<file path="src/rtl/simon_host_if.sv">
// Host-side word stage for the SIMON controller: packs N-bit host words into a
// 2N-bit block and M-word key, issues newData/newKey, and streams results back.
module simon_host_if #(
    parameter int N  = 16,
    parameter int M  = 4,
    parameter int Cw = 2
) (
    input  logic                clk,
    input  logic                R,
    input  logic [N-1:0]        din,
    input  logic                din_valid,
    input  logic                din_sel,
    input  logic                din_enc,
    output logic                din_ready,
    output logic [N-1:0]        dout,
    output logic                dout_valid,
    input  logic                dout_ready,
    output logic [2*N-1:0]      plain,
    output logic [M-1:0][N-1:0] key,
    output logic                newData,
    output logic                newKey,
    output logic                enc_dec,
    input  logic                ldData,
    input  logic                ldKey,
    input  logic                doneData,
    input  logic [2*N-1:0]      cipher,
    output logic                readData
);

    typedef enum logic [1:0] {D_FILL, D_REQ, D_BUSY} d_state_t;
    typedef enum logic [1:0] {K_FILL, K_REQ, K_BUSY} k_state_t;
    typedef enum logic [1:0] {O_IDLE, O_ACK, O_W0, O_W1} o_state_t;

    d_state_t       d_state_r, d_next_s;
    k_state_t       k_state_r, k_next_s;
    o_state_t       o_state_r, o_next_s;
    logic           d_cnt_r;
    logic [Cw-1:0]  k_cnt_r;
    logic           d_take_s, k_take_s;
    logic [2*N-1:0] cbuf_r;
    logic [N-1:0]   dout_next_s;

    // Words only enter while their own path is filling; others stall on the bus.
    assign din_ready = din_sel ? (k_state_r == K_FILL) : (d_state_r == D_FILL);

    // Data path next state
    always_comb begin
        d_next_s = d_state_r;
        d_take_s = 1'b0;
        case (d_state_r)
            D_FILL: begin
                if (din_valid && !din_sel) begin
                    d_take_s = 1'b1;
                    if (d_cnt_r) d_next_s = D_REQ;
                    else         d_next_s = D_FILL;
                end else begin
                    d_next_s = D_FILL;
                end
            end
            D_REQ:   if (ldData)  d_next_s = D_BUSY; else d_next_s = D_REQ;
            D_BUSY:  if (!ldData) d_next_s = D_FILL; else d_next_s = D_BUSY;
            default: d_next_s = D_FILL;
        endcase
    end

    // Data path registers: block assembly, direction latch and request flag
    always_ff @(posedge clk) begin
        if (R) begin
            d_state_r <= D_FILL;
            d_cnt_r   <= 1'b0;
            plain     <= '0;
            enc_dec   <= 1'b0;
            newData   <= 1'b0;
        end else begin
            d_state_r <= d_next_s;
            newData   <= (d_next_s == D_REQ);
            if (d_take_s) begin
                if (!d_cnt_r) begin
                    plain[2*N-1:N] <= din;
                    enc_dec        <= din_enc;
                    d_cnt_r        <= 1'b1;
                end else begin
                    plain[N-1:0]   <= din;
                    d_cnt_r        <= 1'b0;
                end
            end
        end
    end

    // Key path next state
    always_comb begin
        k_next_s = k_state_r;
        k_take_s = 1'b0;
        case (k_state_r)
            K_FILL: begin
                if (din_valid && din_sel) begin
                    k_take_s = 1'b1;
                    if (k_cnt_r == Cw'(M-1)) k_next_s = K_REQ;
                    else                     k_next_s = K_FILL;
                end else begin
                    k_next_s = K_FILL;
                end
            end
            K_REQ:   if (ldKey)  k_next_s = K_BUSY; else k_next_s = K_REQ;
            K_BUSY:  if (!ldKey) k_next_s = K_FILL; else k_next_s = K_BUSY;
            default: k_next_s = K_FILL;
        endcase
    end

    // Key path registers; key words only ever change while filling
    always_ff @(posedge clk) begin
        if (R) begin
            k_state_r <= K_FILL;
            k_cnt_r   <= '0;
            key       <= '0;
            newKey    <= 1'b0;
        end else begin
            k_state_r <= k_next_s;
            newKey    <= (k_next_s == K_REQ);
            if (k_take_s) begin
                key[k_cnt_r] <= din;
                k_cnt_r      <= (k_cnt_r == Cw'(M-1)) ? '0 : k_cnt_r + 1'b1;
            end
        end
    end

    // Output path next state and next output word (held while stalled)
    always_comb begin
        o_next_s    = o_state_r;
        dout_next_s = dout;
        case (o_state_r)
            O_IDLE:  if (doneData)   o_next_s = O_ACK;  else o_next_s = O_IDLE;
            O_ACK:   if (!doneData)  o_next_s = O_W0;   else o_next_s = O_ACK;
            O_W0:    if (dout_ready) o_next_s = O_W1;   else o_next_s = O_W0;
            O_W1:    if (dout_ready) o_next_s = O_IDLE; else o_next_s = O_W1;
            default: o_next_s = O_IDLE;
        endcase
        if (o_next_s == O_W0) begin
            dout_next_s = cbuf_r[2*N-1:N];
        end else if (o_next_s == O_W1) begin
            dout_next_s = cbuf_r[N-1:0];
        end else begin
            dout_next_s = dout;
        end
    end

    // Output path registers: result capture, acknowledge and word stream
    always_ff @(posedge clk) begin
        if (R) begin
            o_state_r  <= O_IDLE;
            cbuf_r     <= '0;
            readData   <= 1'b0;
            dout       <= '0;
            dout_valid <= 1'b0;
        end else begin
            o_state_r  <= o_next_s;
            readData   <= (o_next_s == O_ACK);
            dout_valid <= (o_next_s == O_W0) || (o_next_s == O_W1);
            dout       <= dout_next_s;
            if (o_state_r == O_IDLE && doneData) cbuf_r <= cipher;
        end
    end

endmodule

</file>
<file path="config.mk">
export PLATFORM = ihp-sg13g2
export DESIGN_NAME = simon_host_if
export DESIGN_NICKNAME = d
export VERILOG_FILES = /design/src/rtl/simon_host_if.sv
export SDC_FILE = /design/constraint.sdc
export NUM_CORES = 1
export LEC_CHECK = 0
export BUFFER_PORTS_ARGS = -buffer_cell sg13g2_buf_1
export CAP_MARGIN = 20
export CORE_UTILIZATION = 43
export DETAILED_ROUTE_END_ITERATION = 8
export HOLD_SLACK_MARGIN = 0.1
export PLACE_DENSITY_LB_ADDON = 0.15
export SYNTH_ARGS = -nofsm -noshare
export SYNTH_HDL_FRONTEND = slang
export SYNTH_SLANG_ARGS = --single-unit
</file>
<file path="constraint.sdc">
create_clock -name clk -period 1.2 [get_ports clk]
set_clock_uncertainty 0.15 [all_clocks]
set_input_delay 0.24 -clock clk [delete_from_list [all_inputs] [get_ports clk]]
set_output_delay 0.24 -clock clk [all_outputs]
set_load 0.02 [all_outputs]
</file>
==> results.ini, run 1 <==
[clock_tree]
cts_root_buffer=buf_8
tritoncts=done
cts_max_level=5
clkLatencyLatePin_ps=370
clk_pin_slew_ps=30
cts_buffers=49
clock_sinks=155
clk_path_buf_depth=3

[status]
status=finished with violations
violations=max-fanout violations, negative setup slack

[synth]
synth_ff_type=dfrbpq_1
ys_ff_latch=155
synth-seq-area-share_pct=59.9
synth.largest_area_cell=dfrbpq_1
syn-cell-area_um2=12700
yosys_warnings=1
yosys-top-cells-count=nand2_1 (198), dfrbpq_1 (155), a21oi_1 (86), a21oi_2 (46), nand2_2 (46)
synth_most_common_cell=nand2_1
synthCells=702
synth_top_cell_area_share_pct=59.9
netlist_top_cells_area=dfrbpq_1 (60%), nand2_1 (11%), a21oi_1 (6.2%)
syn_avg_cell_area_um2=18.1
yosysUniqueCellTypes=29

[placed_design]
dp_cells=1090
place.gp.congestion=0.555
dp_hpwl_um=21800
numPortBuffers=174

[worst_hold_path]
min_from=doneData
hp-class=primary input to flip-flop
hold_end=dout_valid$_SDFF_PP0_
whs_path_depth=5

[routing]
dr_wl_metal4_um=395
initialDrtViolationCount=229
top_layer=Metal4
drtPass1Iterations=4
post_drt_wl_per_cell_um=23.9
via_count=5947
metal2Wirelength_um=15500
vias_per_cell=4.88
antenna_left=0
wl_metal3_um=13200
route.detailed.drc=0
routed_wl_um=29100

[sta]
layout_min_cycle_time_ps=1490
drv_slew=0
finalCritPeriodShare_pct=124
timing.final.ws_setup_ps=-285
fmax_ghz=0.673
holdWs_ps=96.4
hold_viol=0
worst_slew_pin_slew_ps=266
fin_setup_tns_ps=-6110
rsz0062_at_grt=true
relSlewSlack_pct=89.4
setup_viol=65
drv_fanout=1

[cells_and_area]
final_cells=1218
num_antenna_cells=0
finalNetCount=1271
fin_util_pct=65.1
drive_gt1_share_pct=21.3
area_growth_pct=49.7

[worst_setup_path]
reg2regPathDepth=9
end_kind=output pin
reg2reg_from=k_state_r[0]$_SDFF_PP0_
r2r-end=key[51]$_SDFFE_PP0P_
crit_fanout=2
arrival_ps=1100
r2r_slack_ps=-140
crit_type=flip-flop to output pin
crit_required_ps=810
critical_path.startpoint=k_state_r[0]$_SDFF_PP0_
cp-start-kind=flip-flop

[die]
die-area_um2=42700
die_w_um=207
core_um2=29100
initial_core_util_pct=43.5
rows=45
die_h_um=207
taps=0
io_pins=175

[global_routing]
antenna_found_initial=0
grt_usage_pct=9.07
grt_pass1_wl_um=43700
grt_overflow=0
grt_pass1_vias=6351
grt_max_degree=17

[job]
drv_cap=0

[power_and_ir_drop]
p_per_area_nw_per_um2=734
ir_drop_uv=14400
power_uw=13900
leakage_uw=0.781

## cell families (layout without fill, tap and decap cells)
| family | after synthesis | after routing | share of synthesized area (%) |
|---|---|---|---|
| AO/OA/AOI/OAI | 170 | 170 | 14.4 |
| XOR/XNOR | 4 | 4 | 0.458 |
| buffers and inverters | 75 | 437 | 5.37 |
| flip-flops | 155 | 155 | 59.9 |
| other | 1 | 155 | 0.0573 |
| AND/OR/NAND/NOR | 297 | 297 | 19.8 |
## power by group
group / switching (µW) / internal (µW) / total (µW)
clock network: 1760 / 3970 / 5730
logic: 498 / 423 / 921
registers: 61.2 / 7210 / 7270
## metrics by stage
step	cell area (µm²)	worst slack (ps)
after floorplan	13800	-30.0
after global placement	16100	-56.4
after detailed placement	16100	-83.3
after CTS	18600	-302
after global routing	19000	-354
final	19000	-285
## layout by cell type (no fill, tap or decap), types with 2 or more instances in the layout
master and instances:
buf_1 217, nand2_1 192, tiehi 155, dfrbpq_1 153, a21oi_1 78, buf_8 70, a21oi_2 54, dlygate4sd3_1 54
nand2_2 52, buf_2 29, inv_1 25, buf_16 22, nand2b_1 20, o21ai_1 19, a22oi_1 18, buf_4 17
nor2_1 7, or2_1 4, nor4_2 4, xnor2_1 4, or4_1 3, nor3_2 3, nor3_1 3, inv_2 2
nor2_2 2, nand4_1 2, dfrbpq_2 2
## registers in the layout, summed over array words and instances, names as in the netlist
signal      flops
key            64
cbuf_r         32
plain          32
dout           16
k_cnt_r         2
k_state_r       2
d_cnt_r         1
d_state_r       1
dout_valid      1
enc_dec         1
newData         1
o_state_r       1
readData        1
## critical path, cell delays in order, from the launching register on
cell	delay (ps)
dfrbpq_2	180
or2_1	140
buf_8	90
or2_2	120
o21ai_1	60
buf_2	140
## layer usage
| metal | GRT usage (%) | up-vias |
|---|---|---|
| Metal1 | - | 3298 |
| Metal5 | 0 | - |
| Metal2 | 21.6 | 2593 |
| Metal4 | 0.156 | 0 |
| Metal3 | 15.1 | 56 |
## cell type report
class / count / area (µm²)
fill: 1452 / 10200
sequential: 155 / 7600
multi-input combinational: 471 / 4470
timing repair buffer: 360 / 4120
clock buffer: 50 / 1510
tie: 155 / 1120
inverter: 22 / 123
clock inverter: 5 / 27.2
## timing repair
action                                  CTS  global route
resized for setup                         4            37
hold endpoints to repair                136             2
endpoints found under the setup margin    1           120
setup buffers                             3            16
hold buffers                             54             2
pin swaps                                 1            13
## worst max path at each step
stage | end | slack [ps] | depth (start not counted)
after floorplan | key[17]$_SDFFE_PP0P_ | -30 | 6
after global placement | key[21]$_SDFFE_PP0P_ | -60 | 8
after detailed placement | key[21]$_SDFFE_PP0P_ | -80 | 8
after CTS | din_ready | -300 | 5
after global routing | din_ready | -350 | 5
final | din_ready | -290 | 5
No activity file was read; power rests on OpenSTA's default activity.
==> run 2: changes to the inputs <==
--- a/config.mk
+++ b/config.mk
@@ -5,6 +5,7 @@
 export SDC_FILE = /design/constraint.sdc
 export NUM_CORES = 1
 export LEC_CHECK = 0
+export ABC_AREA = 1
 export BUFFER_PORTS_ARGS = -buffer_cell sg13g2_buf_1
 export CAP_MARGIN = 20
 export CORE_UTILIZATION = 43
==> results.ini, run 2 <==
[die]
taps=0  ; unchanged
initial_core_util_pct=44.2  ; +0.69 points
die_w_um=209  ; +1.1%
die-area_um2=43700  ; +2.3%
rows=45  ; unchanged
die_h_um=209  ; +1.1%
core_um2=29500  ; +1.1%
io_pins=175  ; unchanged

[synth]
ys_ff_latch=155  ; unchanged
synth_ff_type=dfrbpq_1
yosys_warnings=1  ; unchanged
syn-cell-area_um2=13000  ; +2.7%
synth-seq-area-share_pct=58.3  ; -1.6 points
yosysUniqueCellTypes=24  ; -17%
synth_most_common_cell=nor2_1
synthCells=799  ; +14%
netlist_top_cells_area=dfrbpq_1 (58%), nor2_1 (10%), nand2_1 (7.5%)
synth.largest_area_cell=dfrbpq_1
synth_top_cell_area_share_pct=58.3  ; -1.6 points
yosys-top-cells-count=nor2_1 (184), dfrbpq_1 (155), nand2_1 (134), inv_1 (56)
syn_avg_cell_area_um2=16.3  ; -9.8%

[cells_and_area]
stdcell_area_um2=19100  ; +0.68%
drive_gt1_share_pct=16.9  ; -4.4 points
layout_common_cells=buf_1 (223), tiehi (155), nor2_1 (153)
num_antenna_cells=0  ; unchanged
reg.largest.list=key x64, cbuf_r x32, plain x32
multi_input_area_um2=4710  ; +5.5%
area_growth_pct=46.7
final_common_cell=buf_1
seqCellArea_um2=7600  ; about the same
fin_util_pct=64.8  ; -0.28 points
final_cells=1317  ; +8.1%
largest_reg_flops=64  ; unchanged
nFillCells=1481  ; +2.0%
largest-register=key
finalNetCount=1371  ; +7.9%

[sta]
relSlewSlack_pct=93.0  ; +3.6 points
worst_slew_pin_slew_ps=176  ; -90.2 ps
layout_min_cycle_time_ps=1330  ; -155 ps
hold_viol=0  ; unchanged
rsz0062_at_grt=true
setup_viol=23  ; -65%
drv_fanout=1  ; unchanged
drv_slew=0  ; unchanged
timing.final.ws_setup_ps=-130  ; +155 ps
finalCritPeriodShare_pct=111  ; -13 points
fin_setup_tns_ps=-532  ; +5570 ps
fmax_ghz=0.752  ; +12%

[routing]
initialDrtViolationCount=279  ; +22%
vias_per_cell=4.88  ; about the same
wl_metal3_um=12600  ; -4.6%
route.detailed.drc=0  ; unchanged
routed_wl_um=30100  ; +3.4%
metal2Wirelength_um=16900  ; +8.7%
antenna_left=0  ; unchanged
via_count=6425  ; +8.0%
dr_wl_metal4_um=664  ; +68%
drtPass1Iterations=4  ; unchanged
post_drt_wl_per_cell_um=22.9  ; -4.3%

[job]
drv_cap=0  ; unchanged

[power_and_ir_drop]
ir_drop_uv=9190  ; -36%
p_per_area_nw_per_um2=745  ; +1.5%
leakage_uw=0.783  ; +0.28%
power_uw=14200  ; +2.2%

[worst_setup_path]
arrival_ps=940  ; -160 ps
cp-start-kind=flip-flop
crit_fanout=2  ; unchanged
crit_required_ps=810  ; about the same
end_kind=output pin
crit_type=flip-flop to output pin

[global_routing]
grt_usage_pct=9.07  ; about the same
grt_overflow=0  ; unchanged
grt_max_degree=17  ; unchanged
grt_use_metal4_pct=0.211  ; +0.055 points
grt_pass1_wl_um=45700  ; +4.6%
grt_pass1_vias=6711  ; +5.7%
antenna_found_initial=0  ; unchanged
grt-busiest-layer=Metal2
grtUsagemetal3_pct=13.8  ; -1.3 points
metal2_usage_pct=23.4  ; +1.7 points

[placed_design]
dp_cells=1200  ; +10%
place_area_um2=16200  ; +0.47%
place.gp.congestion=0.529  ; -4.8%
dp_hpwl_um=23200  ; +6.8%
numPortBuffers=174  ; unchanged

[clock_tree]
clk_pin_slew_ps=30  ; about the same
cts_buffers=49  ; unchanged
cts_max_level=5  ; unchanged
clk_path_buf_depth=3  ; unchanged
clkLatencyLatePin_ps=370  ; about the same
tritoncts=done
cts_root_buffer=buf_8
clock_sinks=155  ; unchanged

[status]
status=finished with violations
violations=max-fanout violations, negative setup slack

[worst_hold_path]
hp-class=flip-flop to flip-flop

## run 2: kinds of logic after synthesis
logic type / synth area share [%]
buffers and inverters: 7.43
AOI/OAI and AO/OA: 5.13
and+or+nand+nor: 29.1
DFF: 58.3
other: 0.0557
## run 2: final cells by class
type                    instances  area share [%]
repair buffers                364            20.0
clock inverters                 5           0.143
inverters                      58            1.67
tie cells                     155            5.89
clock buffers                  49            7.88
flip-flops and latches        155            39.8
multi-input cells             531            24.7
## run 2: power breakdown
part | internal [µW] | switching [µW]
combinational | 491 | 650
sequential | 7320 | 71.6
clock | 3960 | 1740
total | 11800 | 2460
## run 2: metal layers
| metal | up-vias | part of all wire [%] |
|---|---|---|
| Metal1 | 3548 | - |
| Metal2 | 2787 | 56 |
| Metal3 | 90 | 42 |
| Metal4 | 0 | 2.2 |
| Metal5 | - | 0 |
## run 2: metrics by stage
step | hold slack (ps) | worst slack, ps
floorplan | 119 | 42.0
global placement | 129 | -126
detailed placement | 131 | -161
CTS | 103 | -162
global route | 151 | -218
finish | 136 | -130
## run 2: path summary, 6_finish.rpt
kind | from | to | depth (start not counted) | slack [ps]
max reg2reg | d_state_r[1]$_SDFF_PP0_ | plain[29]$_SDFFE_PP0P_ | 8 | -40
min | cbuf_r[24]$_SDFFE_PP0P_ | cbuf_r[24]$_SDFFE_PP0P_ | 2 | 140
max | k_state_r[0]$_SDFF_PP0_ | din_ready | 4 | -130
min reg2reg | cbuf_r[24]$_SDFFE_PP0P_ | cbuf_r[24]$_SDFFE_PP0P_ | 2 | 140
## run 2: worst max-delay path, stage by stage, from the launching register on
cell and delay [ps]:
dfrbpq_2 180, nor3_2 100, buf_1 90, or2_1 110, buf_8 90
## run 2: timing repair
item | 4_1_cts | 5_1_grt
setup buffers | 5 | 8
hold buffers | 54 | 0
pin swaps | 3 | 16
endpoints found under the hold margin | 104 | 0
gates resized for setup | 11 | 75
setup endpoints to repair | 3 | 119
gates cloned | 0 | 0
==> run 3: changes to the inputs <==
--- a/config.mk
+++ b/config.mk
@@ -6,7 +6,7 @@
 export NUM_CORES = 1
 export LEC_CHECK = 0
 export ABC_AREA = 1
-export BUFFER_PORTS_ARGS = -buffer_cell sg13g2_buf_1
+export BUFFER_PORTS_ARGS = -buffer_cell sg13g2_buf_2
 export CAP_MARGIN = 20
 export CORE_UTILIZATION = 43
 export DETAILED_ROUTE_END_ITERATION = 8
==> results.ini, run 3 (same netlist as run 2, synthesis figures left out) <==
[cells_and_area]
area_growth_pct=46.8  ; about the same
finalNetCount=1357  ; -1.0%
stdcell_area_um2=19100  ; about the same
largest-register=key
largest_reg_flops=64  ; unchanged
drive_gt1_share_pct=26.2  ; +9.4 points
num_antenna_cells=0  ; unchanged
layout_common_cells=buf_2 (202), nor2_1 (181), tiehi (155)
final_cells=1303  ; -1.1%
final_common_cell=buf_2
reg.largest.list=key x64, cbuf_r x32, plain x32

[sta]
worst_slew_pin_slew_ps=175  ; -1.19 ps
drv_slew=0  ; unchanged
hold_viol=0  ; unchanged
finalCritPeriodShare_pct=115  ; +4.4 points
layout_min_cycle_time_ps=1380  ; +52.6 ps
fmax_ghz=0.723  ; -3.8%
relSlewSlack_pct=93.0  ; about the same
drv_fanout=1  ; unchanged
timing.final.ws_setup_ps=-183  ; -52.6 ps
rsz0062_at_grt=true
setup_viol=4  ; -83%

[worst_setup_path]
crit_required_ps=810  ; about the same
cp_cell_sequence=nor3_2 > buf_1 > buf_2 > or2_1 > buf_8
r2r_slack_ps=0  ; +40 ps
cpPeakStageDelay_ps=180  ; about the same
cp-start-kind=flip-flop
reg2reg_from=k_state_r[0]$_SDFF_PP0_
critPathBufInv=3  ; +1
crit_slowest_cell=dfrbpq_2
arrival_ps=990  ; +50 ps
reg2regPathDepth=8  ; unchanged
r2r-end=key[58]$_SDFFE_PP0P_
crit_type=flip-flop to output pin
crit_fanout=2  ; unchanged
crit_family=buffers and inverters
end_kind=output pin

[die]
rows=45  ; unchanged
initial_core_util_pct=44.2  ; unchanged
die-area_um2=43700  ; unchanged
die_w_um=209  ; unchanged
die_h_um=209  ; unchanged
core_um2=29500  ; unchanged
io_pins=175  ; unchanged
taps=0  ; unchanged

[routing]
metal2Wirelength_um=16900  ; about the same
wl_metal3_um=12500  ; -1.2%
top_layer=Metal4
drtPass1Iterations=4  ; unchanged
antenna_left=0  ; unchanged
routed_wl_um=29800  ; -1.3%
vias_per_cell=4.97  ; +1.8%
initialDrtViolationCount=234  ; -16%
post_drt_wl_per_cell_um=22.8  ; -0.23%
via_count=6473  ; +0.75%
dr_wl_metal4_um=414  ; -38%
route.detailed.drc=0  ; unchanged

[clock_tree]
clk_path_buf_depth=3  ; unchanged
clock_sinks=155  ; unchanged
tritoncts=done
clkLatencyLatePin_ps=370  ; about the same
cts_max_level=5  ; unchanged
cts_root_buffer=buf_8
clk_pin_slew_ps=30  ; about the same
cts_buffers=49  ; unchanged

[worst_hold_path]
hold_end=d_cnt_r$_SDFFE_PP0P_
whs_path_depth=5  ; +3
min_from=din_valid
hp-class=primary input to flip-flop

[global_routing]
grt_max_degree=17  ; unchanged
grt_overflow=0  ; unchanged
antenna_found_initial=0  ; unchanged
grt_pass1_vias=6792  ; +1.2%
grt_pass1_wl_um=46100  ; +0.85%
grt_usage_pct=9.11  ; +0.042 points

[power_and_ir_drop]
p_per_area_nw_per_um2=746  ; +0.11%
pwr-share-seq_pct=51.8  ; about the same
p_int_uw=11800  ; +0.27%
power_uw=14300  ; +0.20%
p_switching_uw=2460  ; -0.17%
ir_drop_uv=7930  ; -14%
p_clk_share_pct=40.1  ; about the same
combPwrFrac_pct=8.1  ; about the same
p_sw_share_pct=17.2  ; -0.063 points
leakage_uw=0.785  ; +0.22%

[placed_design]
place_area_um2=16400  ; +1.3%
place.gp.congestion=0.526  ; -0.40%
numPortBuffers=174  ; unchanged
dp_hpwl_um=22600  ; -2.6%
place_ws_ps=-113  ; +47.6 ps
dp_cells=1182  ; -1.5%

[status]
violations=max-fanout violations, negative setup slack
status=finished with violations

[job]
drv_cap=0  ; unchanged

run 3: worst min-delay path: stages:
cell and delay [ps]:
buf_2 100, nand2_2 90, buf_1 80, nand2_1 30, a21oi_1 60
run 3: timing repair:
| action | 4_1_cts | 5_1_grt |
|---|---|---|
| endpoints found under the hold margin | 123 | 11 |
| resized for setup | 11 | 27 |
| setup buffers | 7 | 9 |
| gates cloned | 0 | 0 |
| endpoints found under the setup margin | 3 | 136 |
| pin swaps | 2 | 11 |
| hold buffers | 58 | 1 |
run 3: metal layers:
| layer | vias to the layer above | track usage [%] |
|---|---|---|
| Metal1 | 3516 | - |
| Metal2 | 2879 | 23.7 |
| Metal3 | 78 | 13.8 |
| Metal4 | 0 | 0 |
| Metal5 | - | 0 |
run 3: cell type report:
class | instances | area, µm²
multi-input combinational | 531 | 4490
tie | 155 | 1120
sequential | 155 | 7600
inverter | 58 | 319
clock buffer | 49 | 1500
clock inverter | 5 | 27.2
timing repair buffer | 350 | 4060
fill | 1521 | 10400
run 3: power groups by stage:
stage          Sequential, µW  Combinational (µW)  Clock (µW)
6_report                 7390                1160        5710
5_1_grt                  7400                1280        6020
4_1_cts                  7390                1130        5780
3_5_place_dp             7450                1000           0
3_3_place_gp             7440                 989           0
2_1_floorplan            7510                 484           0
run 3: worst max-delay path by stage:
stage | start | endpoint | slack, ps | cells after the start
after floorplan | k_state_r[0]$_SDFF_PP0_ | key[57]$_SDFFE_PP0P_ | 40 | 7
after global placement | din_sel | key[26]$_SDFFE_PP0P_ | -80 | 9
after detailed placement | din_sel | key[27]$_SDFFE_PP0P_ | -110 | 9
after CTS | k_state_r[0]$_SDFF_PP0_ | din_ready | -190 | 5
after global routing | k_state_r[0]$_SDFF_PP0_ | din_ready | -270 | 5
final | k_state_r[0]$_SDFF_PP0_ | din_ready | -180 | 5
run 3: per-stage QoR:
step           hold WS, ps  TNS [ps]  util, %
2_1_floorplan          119         0        -
3_3_place_gp           130     -3970     55.6
3_5_place_dp           134     -5160     55.6
4_1_cts                103     -6570     64.4
5_1_grt                145     -3320     64.9
6_report               128      -318     64.9
